This design was run with modified .lib files in place of the original ASAP7 PDK's. Gate delays, capacitances and power were changed (see the excerpt below), so these are not the results of the original ASAP7. The PDK's .lef, .gds and wire RC files are unchanged.

### config.mk
export PLATFORM = asap7
export DESIGN_NAME = uart_tx_arbiter_flat
export DESIGN_NICKNAME = d
export VERILOG_FILES = /design/src/rtl/uart_tx_arbiter_if.sv /design/src/rtl/uart_tx_arbiter.sv /design/src/flat_wrapper.sv
export SDC_FILE = /design/constraint.sdc
export NUM_CORES = 1
export LEC_CHECK = 0
export ABC_AREA = 1
export BUFFER_PORTS_ARGS = -buffer_cell BUFx2_ASAP7_75t_R
export CORE_AREA = 1 1 9.4 9.6
export CORNER = WC
export DETAILED_ROUTE_END_ITERATION = 8
export DIE_AREA = 0 0 10.4 10.6
export PLACE_DENSITY = 0.71
export SETUP_SLACK_MARGIN = 5.0
export SLEW_MARGIN = 20
export SYNTH_ARGS = -nofsm -noshare
export SYNTH_HDL_FRONTEND = slang
export SYNTH_SLANG_ARGS = --single-unit
export WC_NLDM_LIB_FILES = /design/modified/asap7sc7p5t_AO_RVT_SS_nldm_211120.lib /design/modified/asap7sc7p5t_INVBUF_RVT_SS_nldm_220122.lib /design/modified/asap7sc7p5t_OA_RVT_SS_nldm_211120.lib /design/modified/asap7sc7p5t_SIMPLE_RVT_SS_nldm_211120.lib /design/modified/asap7sc7p5t_SEQ_RVT_SS_nldm_220123.lib
### constraint.sdc
# times in ps, capacitances in fF
create_clock -name CLK -period 770 [get_ports CLK]
set_input_delay 77 -clock CLK [delete_from_list [all_inputs] [get_ports CLK]]
set_output_delay 77 -clock CLK [all_outputs]
set_load 0.5 [all_outputs]
### src/rtl/uart_tx_arbiter_if.sv
// Requester-side and UART-TX-side handshake bundle for uart_tx_arbiter.
// The arbiter connects through the slave modport; the requesters and TX core drive master.
interface uart_tx_arbiter_if #(
  parameter int N_REQ  = 4,
  parameter int DATA_W = 8
);
  logic [N_REQ-1:0]        req_valid;
  logic [N_REQ*DATA_W-1:0] req_data;
  logic [N_REQ-1:0]        req_ready;
  logic                    tx_busy;
  logic [DATA_W-1:0]       tx_data;
  logic                    tx_data_valid;

  modport master (
    output req_valid, req_data, tx_busy,
    input  req_ready, tx_data, tx_data_valid
  );

  modport slave (
    input  req_valid, req_data, tx_busy,
    output req_ready, tx_data, tx_data_valid
  );
endinterface

### src/rtl/uart_tx_arbiter.sv
// Round-robin arbiter sharing one UART TX core among N_REQ byte requesters.
// It issues one start pulse per frame, tracks tx_busy to completion and inserts an idle gap.
module uart_tx_arbiter #(
  parameter int N_REQ        = 4,
  parameter int DATA_W       = 8,
  parameter int GAP_CYCLES   = 2,
  parameter int BUSY_TIMEOUT = 16,
  localparam int IDX_W       = $clog2(N_REQ)
) (
  input  logic               CLK,
  input  logic               RST,
  input  logic               arb_en,
  uart_tx_arbiter_if.slave   bus,
  output logic [IDX_W-1:0]   grant_id,
  output logic               active,
  output logic               frame_done,
  output logic               err_timeout
);

  localparam int TO_W = $clog2(BUSY_TIMEOUT);
  localparam int GAP_W = (GAP_CYCLES > 1) ? $clog2(GAP_CYCLES) : 1;
  localparam logic [TO_W-1:0] TO_LAST = TO_W'(BUSY_TIMEOUT - 1);
  localparam logic [GAP_W-1:0] GAP_LAST = GAP_W'((GAP_CYCLES > 0) ? GAP_CYCLES - 1 : 0);

  typedef enum logic [2:0] {
    S_IDLE,
    S_ISSUE,
    S_WAIT_BUSY,
    S_WAIT_DONE,
    S_GAP
  } state_t;

  // With a zero gap the frame end returns straight to IDLE and drops active at once.
  localparam state_t S_POST_FRAME = (GAP_CYCLES == 0) ? S_IDLE : S_GAP;
  localparam logic   ACTIVE_POST  = (GAP_CYCLES != 0);

  state_t            state;
  logic [IDX_W-1:0]  rr_ptr;
  logic [TO_W-1:0]   to_cnt;
  logic [GAP_W-1:0]  gap_cnt;
  logic              sel_vld;
  logic [IDX_W-1:0]  sel_idx;

  function automatic logic [IDX_W-1:0] wrap_idx(input int unsigned v);
    return IDX_W'(v % N_REQ);
  endfunction

  function automatic logic [IDX_W-1:0] next_ptr(input logic [IDX_W-1:0] g);
    return (g == IDX_W'(N_REQ - 1)) ? '0 : g + IDX_W'(1);
  endfunction

  // Descending scan so the last hit is the nearest valid requester at or after rr_ptr.
  always_comb begin
    sel_vld = 1'b0;
    sel_idx = '0;
    for (int k = N_REQ - 1; k >= 0; k--) begin
      if (bus.req_valid[wrap_idx(32'(rr_ptr) + 32'(k))]) begin
        sel_vld = 1'b1;
        sel_idx = wrap_idx(32'(rr_ptr) + 32'(k));
      end
    end
  end

  always_ff @(posedge CLK) begin
    if (RST) begin
      state             <= S_IDLE;
      rr_ptr            <= '0;
      to_cnt            <= '0;
      gap_cnt           <= '0;
      bus.req_ready     <= '0;
      bus.tx_data       <= '0;
      bus.tx_data_valid <= 1'b0;
      grant_id          <= '0;
      active            <= 1'b0;
      frame_done        <= 1'b0;
      err_timeout       <= 1'b0;
    end else begin
      bus.req_ready     <= '0;
      bus.tx_data_valid <= 1'b0;
      frame_done        <= 1'b0;
      err_timeout       <= 1'b0;
      case (state)
        S_IDLE: begin
          if (arb_en && sel_vld) begin
            bus.tx_data   <= bus.req_data[sel_idx*DATA_W +: DATA_W];
            grant_id      <= sel_idx;
            bus.req_ready <= N_REQ'(1) << sel_idx;
            active        <= 1'b1;
            state         <= S_ISSUE;
          end
        end
        S_ISSUE: begin
          bus.tx_data_valid <= 1'b1;
          to_cnt            <= '0;
          state             <= S_WAIT_BUSY;
        end
        S_WAIT_BUSY: begin
          if (bus.tx_busy) begin
            state <= S_WAIT_DONE;
          end else if (to_cnt == TO_LAST) begin
            err_timeout <= 1'b1;
            rr_ptr      <= next_ptr(grant_id);
            gap_cnt     <= '0;
            active      <= ACTIVE_POST;
            state       <= S_POST_FRAME;
          end else begin
            to_cnt <= to_cnt + TO_W'(1);
          end
        end
        S_WAIT_DONE: begin
          if (!bus.tx_busy) begin
            frame_done <= 1'b1;
            rr_ptr     <= next_ptr(grant_id);
            gap_cnt    <= '0;
            active     <= ACTIVE_POST;
            state      <= S_POST_FRAME;
          end
        end
        S_GAP: begin
          if (gap_cnt == GAP_LAST) begin
            active <= 1'b0;
            state  <= S_IDLE;
          end else begin
            gap_cnt <= gap_cnt + GAP_W'(1);
          end
        end
        default: state <= S_IDLE;
      endcase
    end
  end

endmodule

### src/flat_wrapper.sv
// flat-port wrapper written by rule: the top's interface ports become plain ports
module uart_tx_arbiter_flat 
#(
  parameter int N_REQ        = 4,
  parameter int DATA_W       = 8,
  parameter int GAP_CYCLES   = 2,
  parameter int BUSY_TIMEOUT = 16,
  localparam int IDX_W       = $clog2(N_REQ)
)
  (CLK, RST, arb_en, grant_id, active, frame_done, err_timeout, bus_req_valid, bus_req_data, bus_tx_busy, bus_req_ready, bus_tx_data, bus_tx_data_valid);
  uart_tx_arbiter_if #(.N_REQ(N_REQ), .DATA_W(DATA_W)) bus_i ();
  input  logic CLK;
  input  logic RST;
  input  logic arb_en;
  output logic [IDX_W-1:0] grant_id;
  output logic active;
  output logic frame_done;
  output logic err_timeout;
  input wire logic [$bits(bus_i.req_valid)-1:0] bus_req_valid;
  input wire logic [$bits(bus_i.req_data)-1:0] bus_req_data;
  input wire logic [$bits(bus_i.tx_busy)-1:0] bus_tx_busy;
  output wire logic [$bits(bus_i.req_ready)-1:0] bus_req_ready;
  output wire logic [$bits(bus_i.tx_data)-1:0] bus_tx_data;
  output wire logic [$bits(bus_i.tx_data_valid)-1:0] bus_tx_data_valid;
  assign bus_i.req_valid = bus_req_valid;
  assign bus_i.req_data = bus_req_data;
  assign bus_i.tx_busy = bus_tx_busy;
  assign bus_req_ready = bus_i.req_ready;
  assign bus_tx_data = bus_i.tx_data;
  assign bus_tx_data_valid = bus_i.tx_data_valid;
  uart_tx_arbiter #(.N_REQ(N_REQ), .DATA_W(DATA_W), .GAP_CYCLES(GAP_CYCLES), .BUSY_TIMEOUT(BUSY_TIMEOUT)) u_core (.CLK(CLK), .RST(RST), .arb_en(arb_en), .bus(bus_i), .grant_id(grant_id), .active(active), .frame_done(frame_done), .err_timeout(err_timeout));
endmodule
### asap7_excerpts/config.mk
# Excerpt of asap7/config.mk
# A value set with ?= is a default, which the design's own settings replace.
export DONT_USE_CELLS          = *x1p*_ASAP7* *xp*_ASAP7*
export DONT_USE_CELLS          += SDF* ICG*
export IO_PLACER_H             ?= M4
export IO_PLACER_V             ?= M5
export MIN_ROUTING_LAYER       ?= M2
export MIN_CLK_ROUTING_LAYER   ?= M4
export MAX_ROUTING_LAYER       ?= M7
### asap7_excerpts/tech.lef
# Excerpt of asap7/lef/asap7_tech_1x_201209.lef
LAYER M2
  TYPE ROUTING ;
  DIRECTION HORIZONTAL ;
  WIDTH 0.018 ;
  PITCH 0.045 0.036 ;
END M2
LAYER M3
  TYPE ROUTING ;
  DIRECTION VERTICAL ;
  PITCH 0.036 ;
  WIDTH 0.018 ;
END M3
LAYER M4
  TYPE ROUTING ;
  DIRECTION HORIZONTAL ;
  PITCH 0.048 ;
  WIDTH 0.024 ;
END M4
LAYER M5
  TYPE ROUTING ;
  DIRECTION VERTICAL ;
  PITCH 0.048 ;
  WIDTH 0.024 ;
END M5
LAYER M6
  TYPE ROUTING ;
  DIRECTION HORIZONTAL ;
  PITCH 0.064 ;
  WIDTH 0.032 ;
END M6
LAYER M7
  TYPE ROUTING ;
  DIRECTION VERTICAL ;
  PITCH 0.064 ;
  WIDTH 0.032 ;
  TYPE ROUTING ;
  DIRECTION VERTICAL ;
END M7
# Excerpt of asap7/lef/asap7sc7p5t_28_R_1x_220121a.lef
SITE asap7sc7p5t
  CLASS CORE ;
  SIZE 0.054 BY 0.270 ;
END asap7sc7p5t
### asap7_excerpts/setRC.tcl
# Excerpt of asap7/setRC.tcl
# Resistance in kohm and capacitance in fF, per um of wire. Final timing uses extracted values instead.
set_layer_rc -layer M2 -resistance 4.62311E-02 -capacitance 1.84542E-01
set_layer_rc -layer M3 -resistance 3.63251E-02 -capacitance 1.53955E-01
set_layer_rc -layer M4 -resistance 2.03083E-02 -capacitance 1.89434E-01
set_layer_rc -layer M5 -resistance 1.93005E-02 -capacitance 1.71593E-01
set_layer_rc -layer M6 -resistance 1.18619E-02 -capacitance 1.76146E-01
set_layer_rc -layer M7 -resistance 1.25311E-02 -capacitance 1.47030E-01
set_wire_rc -signal -resistance 3.23151E-02 -capacitance 1.73323E-01
set_wire_rc -clock -resistance 5.13971E-02 -capacitance 1.44549E-01
### asap7_excerpts/modified/cells.lib
/* Modified .lib (not the original ASAP7 values) */
/* Excerpt of the modified library that the flow read. It holds, for a selection of cell families,
   the type with the most total area after synthesis (run 1). Some cells of the worst setup path
   after synthesis (run 1) are included. Some of that path's arcs have their delay table, with only
   the index points near the path's slews and loads. Further tables are examples, with their first
   few index points only. Units and nominal conditions, the same in each file, are given once.
   Everything else is left out. */
/* /design/modified/asap7sc7p5t_AO_RVT_SS_nldm_211120.lib (modified) */
library (asap7sc7p5t_AO_RVT_SS_nldm_211120) {
  delay_model : table_lookup;
  capacitive_load_unit (1,ff);
  leakage_power_unit : "1pW";
  time_unit : "1ps";
  voltage_unit : "1V";
  input_threshold_pct_fall : 50;
  input_threshold_pct_rise : 50;
  nom_voltage : 0.63;
  output_threshold_pct_fall : 50;
  output_threshold_pct_rise : 50;
  slew_lower_threshold_pct_fall : 10;
  slew_lower_threshold_pct_rise : 10;
  slew_upper_threshold_pct_fall : 90;
  slew_upper_threshold_pct_rise : 90;
  lu_table_template (delay_template_7x7_x1) {
    variable_1 : input_net_transition;
    variable_2 : total_output_net_capacitance;
  }
  power_lut_template (power_template_7x7_x1) {
    variable_1 : input_transition_time;
    variable_2 : total_output_net_capacitance;
  }
  cell (AOI21x1_ASAP7_75t_R) {
    area : 0.11664;
    leakage_power () {
      value : 3436.66;
    }
    pin (Y) {
      direction : output;
      function : "(!A1 * !B) + (!A2 * !B)";
      max_capacitance : 23.04;
      timing () {
        related_pin : "A1";
        timing_sense : negative_unate;
        timing_type : combinational;
        cell_rise (delay_template_7x7_x1) {
          index_1 ("20, 40, 80, 160");
          index_2 ("2.88, 5.76, 11.52");
          values ( \
            "38.7407, 60.9088, 104.789", \
            "44.4439, 66.7588, 110.72", \
            "54.2722, 78.8026, 122.821", \
            "67.8076, 97.4916, 146.735" \
          );
        }
      }
      internal_power () {
        related_pin : "B";
        when : "(!A1 * !A2)";
        rise_power (power_template_7x7_x1) {
          index_1 ("5, 10");
          index_2 ("0.36, 0.72, 1.44");
          values ( \
            "0.130424, 0.132021, 0.133574", \
            "0.128176, 0.129023, 0.131221" \
          );
        }
      }
    }
    pin (A1) {
      direction : input;
      capacitance : 1.34858;
    }
    pin (A2) {
      direction : input;
      capacitance : 1.15981;
    }
    pin (B) {
      direction : input;
      capacitance : 1.39692;
    }
  }
}
/* /design/modified/asap7sc7p5t_INVBUF_RVT_SS_nldm_220122.lib (modified) */
library (asap7sc7p5t_INVBUF_RVT_SS_nldm_211120) {
  lu_table_template (delay_template_7x7_x1) {
    variable_1 : input_net_transition;
    variable_2 : total_output_net_capacitance;
  }
  power_lut_template (power_template_7x7_x1) {
    variable_1 : input_transition_time;
    variable_2 : total_output_net_capacitance;
  }
  cell (BUFx3_ASAP7_75t_R) {
    area : 0.08748;
    pin (Y) {
      direction : output;
      function : "A";
      max_capacitance : 92.16;
      timing () {
        related_pin : "A";
        timing_sense : positive_unate;
        timing_type : combinational;
        cell_rise (delay_template_7x7_x1) {
          index_1 ("80, 160, 320");
          index_2 ("5.76, 11.52");
          values ( \
            "50.5213, 62.366", \
            "63.6303, 75.4242", \
            "81.589, 93.625" \
          );
        }
      }
    }
    pin (A) {
      direction : input;
      capacitance : 0.646478;
    }
  }
  cell (BUFx6f_ASAP7_75t_R) {
    area : 0.1458;
    leakage_power () {
      value : 7920.79;
    }
    pin (Y) {
      direction : output;
      function : "A";
      max_capacitance : 184.32;
    }
    pin (A) {
      direction : input;
      capacitance : 1.23116;
    }
  }
  cell (INVx1_ASAP7_75t_R) {
    area : 0.04374;
    leakage_power () {
      value : 1951.76;
    }
    pin (Y) {
      direction : output;
      function : "!A";
      max_capacitance : 46.08;
      internal_power () {
        related_pin : "A";
        rise_power (power_template_7x7_x1) {
          index_1 ("5, 10, 20");
          index_2 ("0.72, 1.44, 2.88");
          values ( \
            "0.0690324, 0.0700981, 0.0708557", \
            "0.0670591, 0.0685781, 0.0694711", \
            "0.0647979, 0.0658481, 0.0669672" \
          );
        }
      }
    }
    pin (A) {
      direction : input;
      capacitance : 0.555615;
    }
  }
  cell (INVx3_ASAP7_75t_R) {
    area : 0.0729;
    pin (Y) {
      direction : output;
      function : "!A";
      max_capacitance : 92.16;
      timing () {
        related_pin : "A";
        timing_sense : negative_unate;
        timing_type : combinational;
        cell_rise (delay_template_7x7_x1) {
          index_1 ("40, 80, 160");
          index_2 ("2.88, 5.76");
          values ( \
            "36.5525, 49.9116", \
            "48.4136, 67.2821", \
            "63.8956, 90.0152" \
          );
        }
      }
    }
    pin (A) {
      direction : input;
      capacitance : 1.57648;
    }
  }
}
/* /design/modified/asap7sc7p5t_OA_RVT_SS_nldm_211120.lib (modified) */
library (asap7sc7p5t_OA_RVT_SS_nldm_211120) {
  lu_table_template (delay_template_7x7_x1) {
    variable_1 : input_net_transition;
    variable_2 : total_output_net_capacitance;
  }
  cell (OA21x2_ASAP7_75t_R) {
    area : 0.10206;
    leakage_power () {
      value : 3369.17;
    }
    pin (Y) {
      direction : output;
      function : "(A1 * B) + (A2 * B)";
      max_capacitance : 92.16;
    }
    pin (A1) {
      direction : input;
      capacitance : 0.733597;
    }
    pin (A2) {
      direction : input;
      capacitance : 0.776381;
    }
    pin (B) {
      direction : input;
      capacitance : 0.760199;
    }
  }
  cell (OAI21x1_ASAP7_75t_R) {
    area : 0.11664;
    pin (Y) {
      direction : output;
      function : "(!A1 * !A2) + (!B)";
      max_capacitance : 46.08;
      timing () {
        related_pin : "A2";
        timing_sense : negative_unate;
        timing_type : combinational;
        cell_fall (delay_template_7x7_x1) {
          index_1 ("40, 80");
          index_2 ("0.72, 1.44, 2.88");
          values ( \
            "30.5945, 36.8211, 48.2554", \
            "39.9077, 48.0171, 61.8119" \
          );
        }
      }
    }
    pin (A1) {
      direction : input;
      capacitance : 1.47038;
    }
    pin (A2) {
      direction : input;
      capacitance : 1.25034;
    }
    pin (B) {
      direction : input;
      capacitance : 1.66961;
    }
  }
}
/* /design/modified/asap7sc7p5t_SIMPLE_RVT_SS_nldm_211120.lib (modified) */
library (asap7sc7p5t_SIMPLE_RVT_SS_nldm_211120) {
  lu_table_template (delay_template_7x7_x1) {
    variable_1 : input_net_transition;
    variable_2 : total_output_net_capacitance;
  }
  cell (AND3x1_ASAP7_75t_R) {
    area : 0.08748;
    leakage_power () {
      value : 3256.85;
    }
    pin (Y) {
      direction : output;
      function : "(A * B * C)";
      max_capacitance : 46.08;
      timing () {
        related_pin : "A";
        timing_sense : positive_unate;
        timing_type : combinational;
        cell_rise (delay_template_7x7_x1) {
          index_1 ("5, 10");
          index_2 ("0.72, 1.44, 2.88");
          values ( \
            "33.3339, 39.3978, 49.9178", \
            "34.5921, 40.6203, 51.1704" \
          );
        }
      }
    }
    pin (A) {
      direction : input;
      capacitance : 0.526721;
    }
    pin (B) {
      direction : input;
      capacitance : 0.490688;
    }
    pin (C) {
      direction : input;
      capacitance : 0.489929;
    }
  }
  cell (NAND2x1_ASAP7_75t_R) {
    area : 0.08748;
    leakage_power () {
      value : 1376.87;
    }
    pin (Y) {
      direction : output;
      function : "(!A) + (!B)";
      max_capacitance : 46.08;
      timing () {
        related_pin : "B";
        timing_sense : negative_unate;
        timing_type : combinational;
        cell_fall (delay_template_7x7_x1) {
          index_1 ("40, 80");
          index_2 ("1.44, 2.88");
          values ( \
            "33.764, 45.5818", \
            "43.9087, 60.2501" \
          );
        }
      }
    }
    pin (A) {
      direction : input;
      capacitance : 0.943397;
    }
    pin (B) {
      direction : input;
      capacitance : 0.942933;
    }
  }
  cell (NOR2x1_ASAP7_75t_R) {
    area : 0.08748;
    leakage_power () {
      value : 2583.33;
    }
    pin (Y) {
      direction : output;
      function : "(!A * !B)";
      max_capacitance : 46.08;
      timing () {
        related_pin : "B";
        timing_sense : negative_unate;
        timing_type : combinational;
        cell_fall (delay_template_7x7_x1) {
          index_1 ("20, 40");
          index_2 ("0.72, 1.44");
          values ( \
            "23.3435, 29.1143", \
            "31.1025, 38.9606" \
          );
        }
      }
    }
    pin (A) {
      direction : input;
      capacitance : 1.27868;
    }
    pin (B) {
      direction : input;
      capacitance : 1.29969;
    }
  }
  cell (OR2x2_ASAP7_75t_R) {
    area : 0.08748;
    leakage_power () {
      value : 4143.44;
    }
    pin (Y) {
      direction : output;
      function : "(A) + (B)";
      max_capacitance : 92.16;
    }
    pin (A) {
      direction : input;
      capacitance : 0.520337;
    }
    pin (B) {
      direction : input;
      capacitance : 0.535503;
    }
  }
  cell (OR3x1_ASAP7_75t_R) {
    area : 0.08748;
    pin (Y) {
      direction : output;
      function : "(A) + (B) + (C)";
      max_capacitance : 46.08;
      timing () {
        related_pin : "A";
        timing_sense : positive_unate;
        timing_type : combinational;
        cell_fall (delay_template_7x7_x1) {
          index_1 ("20, 40");
          index_2 ("1.44, 2.88");
          values ( \
            "50.2143, 59.5052", \
            "55.8889, 65.1853" \
          );
        }
      }
    }
    pin (A) {
      direction : input;
      capacitance : 0.604097;
    }
    pin (B) {
      direction : input;
      capacitance : 0.561993;
    }
    pin (C) {
      direction : input;
      capacitance : 0.562566;
    }
  }
  cell (XNOR2x1_ASAP7_75t_R) {
    area : 0.17496;
    leakage_power () {
      value : 9738.24;
    }
    pin (Y) {
      direction : output;
      function : "(A * B) + (!A * !B)";
      max_capacitance : 46.08;
      timing () {
        related_pin : "A";
        timing_sense : positive_unate;
        timing_type : combinational;
        when : "B";
        cell_rise (delay_template_7x7_x1) {
          index_1 ("5, 10, 20");
          index_2 ("0.72, 1.44");
          values ( \
            "25.2258, 28.2653", \
            "26.5081, 29.477", \
            "29.5764, 32.4359" \
          );
        }
      }
    }
    pin (A) {
      direction : input;
      capacitance : 1.78317;
    }
    pin (B) {
      direction : input;
      capacitance : 1.79446;
    }
  }
}
/* /design/modified/asap7sc7p5t_SEQ_RVT_SS_nldm_220123.lib (modified) */
library (asap7sc7p5t_SEQ_RVT_SS_nldm_220123) {
  lu_table_template (delay_template_7x7) {
    variable_1 : input_net_transition;
    variable_2 : total_output_net_capacitance;
  }
  power_lut_template (passive_power_template_7x1) {
    variable_1 : input_transition_time;
  }
  cell (DFFHQNx1_ASAP7_75t_R) {
    area : 0.2916;
    leakage_power () {
      value : 9192.86;
    }
    pin (QN) {
      direction : output;
      function : "IQN";
      max_capacitance : 46.08;
      timing () {
        related_pin : "CLK";
        timing_sense : non_unate;
        timing_type : rising_edge;
        cell_fall (delay_template_7x7) {
          index_1 ("5, 10");
          index_2 ("1.44, 2.88, 5.76");
          values ( \
            "111.242, 130.074, 157.491", \
            "113.847, 132.698, 160.122" \
          );
        }
      }
    }
    pin (CLK) {
      direction : input;
      capacitance : 0.638692;
      internal_power () {
        when : "(!D * !QN)";
        fall_power (passive_power_template_7x1) {
          index_1 ("5, 10");
          values ( \
            "0.34299, 0.341391" \
          );
        }
      }
    }
    pin (D) {
      direction : input;
      capacitance : 0.750358;
    }
    ff (IQN,IQNN) {
      clocked_on : "CLK";
      next_state : "!D";
    }
  }
}
Results with the modified .lib:
# == Yosys cells after proc, flatten, opt, wreduce, memory -nomap -nowiden ==
# Index checks and enable logic that the tools add are counted.
# totals
reg_bits,28
output_inout_bits,18
in_bits,40
# classes
reduce_logical,15
n_lt_le_gt_ge,4
addsub,6
shift,2
bitwise_logic,4
mux,44
n_eq_ne,13
# op_table
cell,count
variable part select 32 x 6 -> 8 bit,1
2-to-1 mux 1 bit,20
2-to-1 mux 2 bit,8
2-to-1 mux 3 bit,5
one-hot mux 3 bit (5 select lines),1
"< comparator 2 x 3 -> 1 bit, second input constant",4
AND reduction 4 bit,3
binary-select mux 1 bit (select 2 bit),4
2-to-1 mux 4 bit,2
one-hot mux 4 bit (2 select lines),1
"equality test 3 x 2 -> 1 bit, second input constant",2
"inequality test 2 x 1 -> 1 bit, second input constant",3
"inequality test 2 bit, second input constant",3
AND reduction 6 bit,1
OR reduction 3 bit,2
"adder 2 x 1 -> 2 bit, second input constant",2
"adder 2 bit, second input constant",2
"adder 4 x 1 -> 4 bit, second input constant",1
"equality test 4 bit, second input constant",1
NOT 1 bit,4
one-hot mux 1 bit (4 select lines),1
one-hot mux 2 bit (2 select lines),1
nonzero test 2 bit,2
nonzero test 4 bit,1
13 further kinds,13

# == Longest topological paths before layout ==
# Gate-level depths: netlist (run 1).
# logic_depth
ltp_word,10
mapped_depth,11

# == Worst setup path before layout (run 1) ==
# No wires, ideal clock.
# synth_timing
kind,register to register
startpoint,reg u_core.rr_ptr[0]
endpoint,"reg, netlist name u_core.bus.tx_data[7]"
required_ps,727.0
setup_time_ps,43.0
n_path_buf,1
stages_incl_launch_ff,11
arrival_ps,622.5
slack_ps,104.5
cell_sequence,DFFHQNx1 -> INVx3 -> NAND2x1 -> AO21x2 -> NAND2x1 -> OAI21x1 -> AOI21x1 -> BUFx3 -> NOR2x1 -> OR3x1 -> NAND2x2
# synth_between
elab_chain_cells,9
word_cells_on_any_way,22
cone_classes,3 x add/sub; 1 x shift; 16 x mux; 2 x reduce/logical
# synth_lines
element,line_no,text
start: declaration,uart_tx_arbiter.sv:38,logic [IDX_W-1:0] rr_ptr;
start signal: assignment,uart_tx_arbiter.sv:102,rr_ptr <= next_ptr(grant_id);
start signal: assignment,uart_tx_arbiter.sv:113,rr_ptr <= next_ptr(grant_id);
branches (longest 9 deep; another with adder 2 bit),n/a,
# Several ways; the timed one is not identified. The select of a mux whose other input is x is not followed.
# A chain may end at the register's enable or synchronous reset.

# == Worst setup path after layout (run 1) ==
# layout_timing
startpoint,reg u_core.rr_ptr[0]
endpoint,"reg, netlist name u_core.bus.tx_data[2]"
# layout_between
elab_chain_cells,9
word_cells_on_any_way,22
cone_classes,3 x add/sub; 1 x shift; 16 x mux; 2 x reduce/logical
# layout_lines
element
branches (longest 9 deep; another with adder 2 bit)
# Several ways; the timed one is not identified. The select of a mux whose other input is x is not followed.

# == Use of the excerpt's cells after synthesis (run 1) ==
# synth_cell_usage
lib_cell,count,area_um2
DFFHQNx1,28,8.165
AOI21x1,28,3.266
INVx1,56,2.449
AND3x1,22,1.925
NAND2x1,17,1.487
OR2x2,14,1.225
NOR2x1,12,1.050
OR3x1,9,0.787
OA21x2,5,0.510
BUFx6f,2,0.292
BUFx3,3,0.262
OAI21x1,2,0.233
XNOR2x1,1,0.175
INVx3,1,0.073
other types (14),50,5.249
all cells,250,27.148

# == Worst setup path after synthesis (run 1), arc by arc ==
# No wires, ideal clock.
# synth_launch
kind,register to register
launch_clock_arrival_ps,0.0
# synth_arcs
lib_cell,pins,edges,input_transition_ps,output_load_fF,arc_delay_ps
DFFHQNx1,CLK -> QN,rise -> fall,0.0,2.80,126.5
INVx3,A -> Y,fall -> rise,78.0,4.63,59.1
NAND2x1,B -> Y,rise -> fall,71.4,1.82,45.8
AO21x2,A1 -> Y,fall -> fall,52.7,2.74,66.9
NAND2x1,A -> Y,fall -> rise,30.0,1.25,40.9
OAI21x1,A2 -> Y,rise -> fall,47.3,1.35,38.0
AOI21x1,A1 -> Y,fall -> rise,55.1,6.27,75.2
BUFx3,A -> Y,rise -> rise,119.0,5.86,57.1
NOR2x1,B -> Y,rise -> fall,34.1,0.60,27.6
OR3x1,A -> Y,fall -> fall,24.8,1.76,53.7
NAND2x2,A -> Y,fall -> rise,30.5,0.75,31.6
# synth_capture
arrival_ps,622.5
required_ps,727.0
slack_ps,104.5

Results with the modified .lib:
==> impl_metrics.json, run 1 <==
{
  "status": "complete, no violations",
  "hp-class": "in -> reg",
  "cts_buffers": 3,
  "worst_pin_slew_ps": 188,
  "slew_viol_final": 0,
  "synth_cell_types": 28,
  "slew_headroom_pct": 41.1,
  "syn_inst": 250,
  "grt_pass1_wl_um": 837,
  "grt_overflow": 0,
  "drt_iter0_markers": 31,
  "cts.clk_slew.worst_paths_ps": 83,
  "core_area_um2": 70.1,
  "numClockSinks": 28,
  "cts_tree": "built",
  "clock-root-buffer": "BUFx2",
  "p_total_mw": 0.167,
  "dpl_cell_area_um2": 32.6,
  "whs_ps": 21.8,
  "synth_top_area_share_pct": 30.1,
  "synth_most_common_cell": "INVx1",
  "period_minus_slack_ps": 735,
  "leakage_nw": 816,
  "max_cap_viol_count": 0,
  "synth_area_leader_cell": "DFFHQNx1",
  "design_area_um2": 32.9,
  "avgRoutedWirePerCell_um": 1.35,
  "routabilityCongestion": 0.524,
  "synth_area_leaders": "DFFHQNx1 (30%), AOI21x1 (12%), INVx1 (9.0%), AND3x1 (7.1%), NAND2x1 (5.5%)",
  "synth_common_cells": "INVx1 (56), AOI21x1 (28), DFFHQNx1 (28), AND3x1 (22), NAND2x1 (17)",
  "finish.net_count": 348,
  "yosysSeqAreaShare_pct": 30.1,
  "area_growth_pct": 21.2,
  "die_h_um": 10.6,
  "syn_avg_cell_area_um2": 0.109,
  "finalClockSkew_ps": 8.95,
  "synth_warnings": 1,
  "initial_core_util_pct": 38.8,
  "rsz0062_at_grt": "false",
  "routed_wirelength_um": 498,
  "htree_levels": 1,
  "fin_crit_sh_pct": 95.4,
  "placedCellCount": 364,
  "clockBufferDepth": 2,
  "track_usage_pct": 5.68,
  "fp-row-count": 31,
  "num_vias": 2062,
  "ant_nets": 0,
  "dr.pass1.iters": 2,
  "grt_max_degree": 38,
  "synth_nets": 290,
  "fmax_mhz": 1360,
  "grt_pass1_vias": 2098,
  "start_kind": "flip-flop",
  "synth_ff_type": "DFFHQNx1",
  "tns_ps": 0,
  "critPathCaptureType": "flip-flop",
  "critical_path_arrival_ps": 795,
  "die_w_um": 10.4,
  "pre_cts_slack_ps": 20.2,
  "dieArea_um2": 110,
  "syn_area_um2": 27.1,
  "drc": 0,
  "hold_viol_final": 0,
  "finalWorstSetupSlack_ps": 35.1,
  "clock_latency_ps": 78,
  "power.density_mw_per_mm2": 5060,
  "critPathMaxFanout": 11,
  "path_class": "reg -> reg",
  "setup_violations": 0,
  "diodes": 0,
  "required_ps": 830,
  "ios": 58,
  "routed_via_density": 5.60,
  "reg2reg_setup_slack_ps": 35,
  "drive_gt1_share_pct": 36.9,
  "fin_cells": 368,
  "ys_ff_latch": 28,
  "async_flop_share_pct": 0,
  "dpl.hpwl_um": 416,
  "finish.utilization_pct": 47.0,
  "worst_ir_drop_vdd_mv": 1.30,
  "io_buffers": 57
}
state kept, by name (all words and copies together) (netlist names):
name / count
u_core.grant_id: 2
u_core.active: 1
u_core.bus.tx_data: 8
u_core.state: 3
u_core.bus.tx_data_valid: 1
u_core.bus.req_ready: 4
u_core.frame_done: 1
u_core.to_cnt: 4
u_core.err_timeout: 1
u_core.rr_ptr: 2
u_core.gap_cnt: 1
layout by cell type (no fill, tap or decap):
cell	netlist	layout
AO21x2	1	1
BUFx2	3	63
OA21x2	5	5
AOI21x1	28	28
NAND2x1	17	17
DFFHQNx1	28	28
AOI211x1	2	2
BUFx5	0	1
OAI21x1	2	2
OA211x2	2	2
XNOR2x1	1	1
OR4x1	2	2
NAND2x2	5	5
INVx2	0	1
OR2x2	14	14
AND4x1	3	3
AO22x1	1	1
INVx3	1	1
NOR2x1	12	12
XOR2x2	1	1
AO21x1	11	11
XNOR2x2	1	1
AND2x4	1	1
INVx1	56	55
OA22x2	1	1
OR3x1	9	9
AND3x1	22	22
AND2x2	16	16
cell type report:
type | count | area [um2]
Timing Repair Buffer | 61 | 4.49
Fill cell | 399 | 37.1
Inverter | 57 | 2.54
Tap cell | 62 | 1.81
Clock buffer | 3 | 0.219
Sequential cell | 28 | 8.16
Multi-Input combinational cell | 157 | 15.7
path summary, 6_finish.rpt:
| check | startpoint | endpoint | cells past startpoint |
|---|---|---|---|
| worst max-delay path | u_core.rr_ptr[0] | u_core.bus.tx_data[2] | 11 |
| worst max register to register | u_core.rr_ptr[0] | u_core.bus.tx_data[2] | 11 |
| worst min register to register | u_core.to_cnt[2] | u_core.to_cnt[2] | 1 |
| worst min-delay path | RST | u_core.to_cnt[2] | 3 |
critical path, cell delays in order, from the launching register on:
cell and delay [ps]:
DFFHQNx1 131, BUFx2 66, INVx3 58, NAND2x1 60
AO21x1 62, NAND2x1 38, AOI21x1 48, OR2x2 73
NAND2x2 66, AOI21x1 44, AOI21x1 35, NAND2x2 31
timing repair:
item                                   in CTS  in global routing
hold buffers                                1                  0
endpoints found under the hold margin       1                  0
gates resized for setup                     0                  3
setup buffers                               0                  0
setup endpoints to repair                   0                  5
cells by family (layout without fill, tap and decap cells):
family / count (synthesis) / in the layout / share of synthesized area (%)
compound gates: 53 / 53 / 21.9
xor+xnor: 3 / 3 / 1.83
buf+inv: 65 / 121 / 12.1
flops: 28 / 28 / 30.1
simple gates: 101 / 101 / 34.1
power by group:
group,internal [mW],leakage (nW),switching (mW)
Sequential,0.0391,215,0.00456
Clock,0.00205,3.96,0.0123
Combinational,0.0367,598,0.0711
Total,0.0778,816,0.0879
layer usage:
| layer | GRT usage, % | wire length, um | share of wire [%] |
|---|---|---|---|
| M7 | 0 | 0 | 0 |
| M6 | 0 | 0 | 0 |
| M5 | 2.93 | 33 | 6.6 |
| M4 | 1.49 | 36 | 7.2 |
| M3 | 11.7 | 236 | 47 |
| M2 | 11.6 | 191 | 38 |
Power figures use the tool's default switching activity.
==> run 2, diff against run 1 <==
Clock period 770 ps to 833 ps, I/O delays scaled along.
Results with the modified .lib:
==> run 2 against run 1 <==
  * Worst hold slack lost 18 ps
  * Critical endpoint is now u_core.bus.tx_data[3]
  * Global-route usage grew 0.083 points
  * Maximum frequency shrank 6.3%
  * Cell count is the same
  * Utilization grew 0.19 points
  * Critical path depth shrank 1
  * Largest cell class unchanged
  * Via count shrank 0.58%
  * Clock-buffer cell count grew 1
  * First-iteration DRC count grew 29%
  * Largest power group unchanged
==> impl_metrics.json, run 2 (same netlist as run 1, synthesis figures left out) <==
{
  "start_kind": "flip-flop",
  "die_w_um": 10.4,
  "p_total_mw": 0.157,
  "worst_pin_slew_ps": 218,
  "routabilityCongestion": 0.541,
  "fmax_mhz": 1280,
  "p_comb_share_pct": 63.2,
  "drt_iter0_markers": 40,
  "grt_max_degree": 38,
  "drc": 0,
  "dieArea_um2": 110,
  "hp-start": "RST",
  "critical_path_arrival_ps": 838,
  "track_usage_pct": 5.76,
  "routed_wirelength_um": 503,
  "regMostFlops": "u_core.bus.tx_data",
  "status": "complete, no violations",
  "ant_nets": 0,
  "worst_ir_drop_vdd_mv": 1.28,
  "clkPwrFrac_pct": 10.4,
  "p_switching_mw": 0.0818,
  "drive_gt1_share_pct": 36.9,
  "htree_levels": 1,
  "io_buffers": 57,
  "avgRoutedWirePerCell_um": 1.37,
  "design_area_um2": 33.0,
  "critPathCaptureType": "flip-flop",
  "whs_ps": 4.28,
  "p_int_mw": 0.0745,
  "dr.pass1.iters": 4,
  "slew_headroom_pct": 32.0,
  "grt_pass1_wl_um": 840,
  "diodes": 0,
  "required_ps": 887,
  "numClockSinks": 28,
  "hp-class": "in -> reg",
  "slew_viol_final": 0,
  "largest_reg_flops": 8,
  "initial_core_util_pct": 38.8,
  "finish.net_count": 347,
  "rsz0062_at_grt": "false",
  "cts_buffers": 3,
  "cp-startpoint": "u_core.rr_ptr[0]",
  "grt_pass1_vias": 2105,
  "routed_via_density": 5.57,
  "tns_ps": 0,
  "path_class": "reg -> reg",
  "dpl_cell_area_um2": 32.6,
  "max_cap_viol_count": 0,
  "final_common_cell": "BUFx2",
  "leakage_nw": 821,
  "die_h_um": 10.6,
  "clock_latency_ps": 81,
  "cts_tree": "built",
  "reg2reg_from": "u_core.rr_ptr[0]",
  "clockBufferDepth": 2,
  "core_area_um2": 70.1,
  "dpl.hpwl_um": 416,
  "period_minus_slack_ps": 784,
  "final_cell_mix": "BUFx2 (62), INVx1 (55), AOI21x1 (28), DFFHQNx1 (28), AND3x1 (22)",
  "p_sw_share_pct": 52.1,
  "hold_viol_final": 0,
  "fill_cells": 391,
  "reg_top3": "u_core.bus.tx_data (8), u_core.bus.req_ready (4), u_core.to_cnt (4)",
  "area_growth_pct": 21.7,
  "cts.clk_slew.worst_paths_ps": 87,
  "seq_power_share_pct": 26.3,
  "fin_crit_sh_pct": 94.1,
  "cts_hold_buf": 0,
  "ctsResizeCount": 0,
  "clock-root-buffer": "BUFx2",
  "power.density_mw_per_mm2": 4760,
  "setup_violations": 0,
  "ios": 58,
  "grt_overflow": 0,
  "post_cts.repair.setup_buffers": 0,
  "fp-row-count": 31,
  "num_vias": 2050,
  "critPathMaxFanout": 37,
  "finalClockSkew_ps": 10.2
}
[run 2: per-layer routing]
layer	up-vias	global-route usage, %	routed length [um]
M7	-	0	0
M6	0	0	0
M5	0	3.23	37
M4	38	1.78	42
M3	102	11.3	228
M2	1016	11.9	195
M1	894	-	-
[run 2: final cells by class]
type                    count  area (um2)  share of cell area [%]
clock buffers               4       0.423                    1.28
well taps                  62        1.81                    5.47
repair buffers             60        4.42                    13.4
inverters                  57        2.54                    7.68
flip-flops and latches     28        8.16                    24.7
multi-input cells         157        15.7                    47.5
[run 2: worst paths after layout]
check	to	slack, ps	cells after the start
hold reg to reg	u_core.to_cnt[2]	139	1
setup reg to reg	u_core.bus.tx_data[3]	49	10
setup / recovery	u_core.bus.tx_data[3]	49	10
hold / removal	u_core.to_cnt[2]	4	2
[run 2: worst max-delay path, stage by stage, from the launching register on]
cell,delay (ps)
DFFHQNx1,203
INVx3,78
NAND2x1,71
AO21x1,64
NAND2x1,37
OAI21x1,47
AOI21x1,30
BUFx5,69
AND2x2,53
OR3x1,58
NAND2x2,36
[run 2: through the flow]
stage,utilization [%],instances,setup slack (ps)
after global placement,46.6,364,82.9
after detailed placement,46.6,364,73.0
final,47.2,368,48.8
after CTS,47.2,368,50.0
after global routing,47.2,368,18.4
after floorplan,-,250,168
[run 2: power groups by stage]
stage	registers, mW	clock network (mW)	logic [mW]
after floorplan	0.0415	0	0.0882
after global placement	0.0424	0	0.0993
after detailed placement	0.0425	0	0.0997
after CTS	0.0414	0.0167	0.100
after global routing	0.0420	0.0174	0.106
final	0.0414	0.0164	0.0994
==> run 3, diff against run 2 <==
Settings changed: ABC_AREA 1 to default, CORE_AREA 1 1 9.4 9.6 to 1 1 9.2 9.4, DIE_AREA 0 0 10.4 10.6 to 0 0 10.2 10.4, PLACE_DENSITY 0.71 to 0.72, SKIP_CTS_REPAIR_TIMING from default to 1.
Results with the modified .lib:
==> run 3 against run 2 <==
  * Global-route usage up 0.58 points
  * First-iteration DRC count up 48%
  * Register-to-register slack better by 150 ps
  * Synthesized cell count down 20%
  * Sequential power down 11%
  * Clock skew up 3.3 ps
  * Critical endpoint is now u_core.bus.tx_data[6]
==> impl_metrics.json, run 3 <==
{
  "status": "complete, no violations",
  "cts_tree": "built",
  "power.density_mw_per_mm2": 3120,
  "synth_common_cells": "INVx1 (31), DFFHQNx1 (28), OA211x2 (17), AO221x1 (16)",
  "whs_ps": 3.99,
  "ys_ff_latch": 28,
  "dpl.hpwl_um": 434,
  "rr_endpoint": "u_core.bus.tx_data[6]",
  "busiest_layer": "M2",
  "cts.clk_slew.worst_paths_ps": 97,
  "hold_viol_final": 0,
  "crit_slowest_cell": "DFFHQNx1",
  "fmax_mhz": 1580,
  "finish.net_count": 293,
  "hold_path_end": "u_core.to_cnt[2]",
  "required_ps": 892,
  "async_flop_share_pct": 0,
  "final_cell_mix": "BUFx2 (62), INVx1 (31), DFFHQNx1 (28)",
  "die_w_um": 10.2,
  "regMostFlops": "u_core.bus.tx_data",
  "largest_reg_flops": 8,
  "fp-row-count": 30,
  "clock-root-buffer": "BUFx2",
  "htree_levels": 1,
  "drive_gt1_share_pct": 45.6,
  "synth_top_area_share_pct": 31.4,
  "reg_top3": "u_core.bus.tx_data (8), u_core.bus.req_ready (4), u_core.to_cnt (4)",
  "grt_overflow": 0,
  "die_h_um": 10.4,
  "route.m4.wl_um": 44,
  "dr.pass1.iters": 4,
  "max_cap_viol_count": 0,
  "routabilityCongestion": 0.516,
  "initial_core_util_pct": 39.4,
  "fill_cells": 348,
  "worst_ir_drop_vdd_mv": 0.902,
  "hp-start": "RST",
  "start_kind": "flip-flop",
  "fin_crit_sh_pct": 75.9,
  "leakage_nw": 732,
  "reg2reg_from": "u_core.rr_ptr[1]",
  "routed_wirelength_um": 533,
  "p_total_mw": 0.0969,
  "num_vias": 2093,
  "hp-class": "in -> reg",
  "yosysSeqAreaShare_pct": 31.4,
  "routed_via_density": 6.71,
  "core_area_um2": 66.0,
  "slew_viol_final": 0,
  "dieArea_um2": 106,
  "syn_area_um2": 26.0,
  "critical_path_arrival_ps": 692,
  "wl_m3_um": 248,
  "diodes": 0,
  "cts_buffers": 3,
  "critPathCaptureType": "flip-flop",
  "period_minus_slack_ps": 633,
  "synth_ff_type": "DFFHQNx1",
  "grt_pass1_wl_um": 877,
  "tns_ps": 0,
  "slew_headroom_pct": 36.1,
  "rsz0062_at_grt": "false",
  "setup_violations": 0,
  "drt_iter0_markers": 59,
  "route.layer.m2.wl_um": 201,
  "grt_max_degree": 17,
  "track_usage_pct": 6.34,
  "avgRoutedWirePerCell_um": 1.71,
  "clockBufferDepth": 2,
  "io_buffers": 57,
  "critPathMaxFanout": 8,
  "synth_warnings": 1,
  "hold_depth": 2,
  "clock_latency_ps": 85,
  "ant_nets": 0,
  "r2r.worst_path.cells": 5,
  "synth_area_leader_cell": "DFFHQNx1",
  "path_class": "reg -> reg",
  "use_m4_pct": 1.97,
  "finalClockSkew_ps": 13.5,
  "grt_pass1_vias": 1955,
  "reg2reg_setup_slack_ps": 200,
  "synth_cell_types": 35,
  "drc": 0,
  "synth_area_leaders": "DFFHQNx1 (31%), AO221x1 (9.0%), OA211x2 (7.6%), INVx1 (5.2%), AO32x1 (4.5%)",
  "syn_avg_cell_area_um2": 0.130,
  "area_growth_pct": 19.4,
  "synth_most_common_cell": "INVx1",
  "final_common_cell": "BUFx2",
  "ios": 58,
  "crit_path_cell_trace": "INVx4 > NAND2x1 > OA21x2 > AO221x1 > AO32x1",
  "m3_usage_pct": 11.7,
  "cpPeakStageDelay_ps": 221,
  "numClockSinks": 28,
  "m2_usage_pct": 14.4,
  "worst_pin_slew_ps": 205,
  "syn_inst": 200,
  "synth_nets": 240
}
-- run 3: changes by cell type in the layout (fill, tap and decap cells not counted), moves of 10 or more --
cell	change
AO32x1	+10
AO221x1	+16
AND3x1	-12
INVx1	-24
OR2x2	-12
AOI21x1	-25
OA211x2	+15
-- run 3: layout make-up --
type	instances	area (um2)	area share, %
Tap cell	60	1.75	5.63
Timing Repair Buffer	59	4.30	13.8
Multi-Input combinational cell	126	14.9	47.9
Sequential cell	28	8.16	26.3
Inverter	35	1.65	5.30
Clock buffer	3	0.219	0.704
Clock inverter	1	0.102	0.328
-- run 3: metrics by stage --
stage | instances | setup slack (ps) | util [%] | instance area (um2)
after floorplan | 200 | 288 | - | 26.0
after global placement | 308 | 220 | 46.6 | 30.8
after detailed placement | 308 | 216 | 46.6 | 30.8
after CTS | 312 | 202 | 47.1 | 31.1
after global routing | 312 | 181 | 47.1 | 31.1
final | 312 | 200 | 47.1 | 31.1
-- run 3: power by group --
group          internal (mW)  switching [mW]  leakage [nW]
Clock                0.00246          0.0128          8.84
Sequential            0.0319         0.00466           214
Combinational         0.0173          0.0271           509
Total                 0.0517          0.0445           732
-- run 3: cell families after synthesis --
logic type | Yosys count | synth area share (%)
flip-flops | 28 | 31.4
buffers and inverters | 46 | 11.4
XOR/XNOR | 1 | 0.616
AND/OR/NAND/NOR | 54 | 20.4
AO/OA/AOI/OAI | 71 | 36.2
-- run 3: how the worst max path moves through the flow --
stage,startpoint,end,cells after the start
6_report,u_core.rr_ptr[1],u_core.bus.tx_data[6],5
5_1_grt,u_core.rr_ptr[1],u_core.bus.tx_data[6],5
4_1_cts,u_core.rr_ptr[1],u_core.bus.tx_data[6],5
3_5_place_dp,u_core.rr_ptr[1],u_core.bus.tx_data[5],5
3_3_place_gp,u_core.rr_ptr[1],u_core.bus.tx_data[0],5
2_1_floorplan,u_core.to_cnt[1],u_core.rr_ptr[1],5
-- run 3: worst max-delay path, delay by kind of cell (launching register included) --
| kind | cells | cell delay, ps |
|---|---|---|
| simple gates | 1 | 97 |
| flops | 1 | 221 |
| buf+inv | 1 | 70 |
| compound gates | 3 | 222 |
-- run 3: metal layers --
layer,share of wire (%),vias up
M1,-,851
M2,38,1087
M3,47,119
M4,8.3,36
M5,7.1,0
M6,0,0
M7,0,-
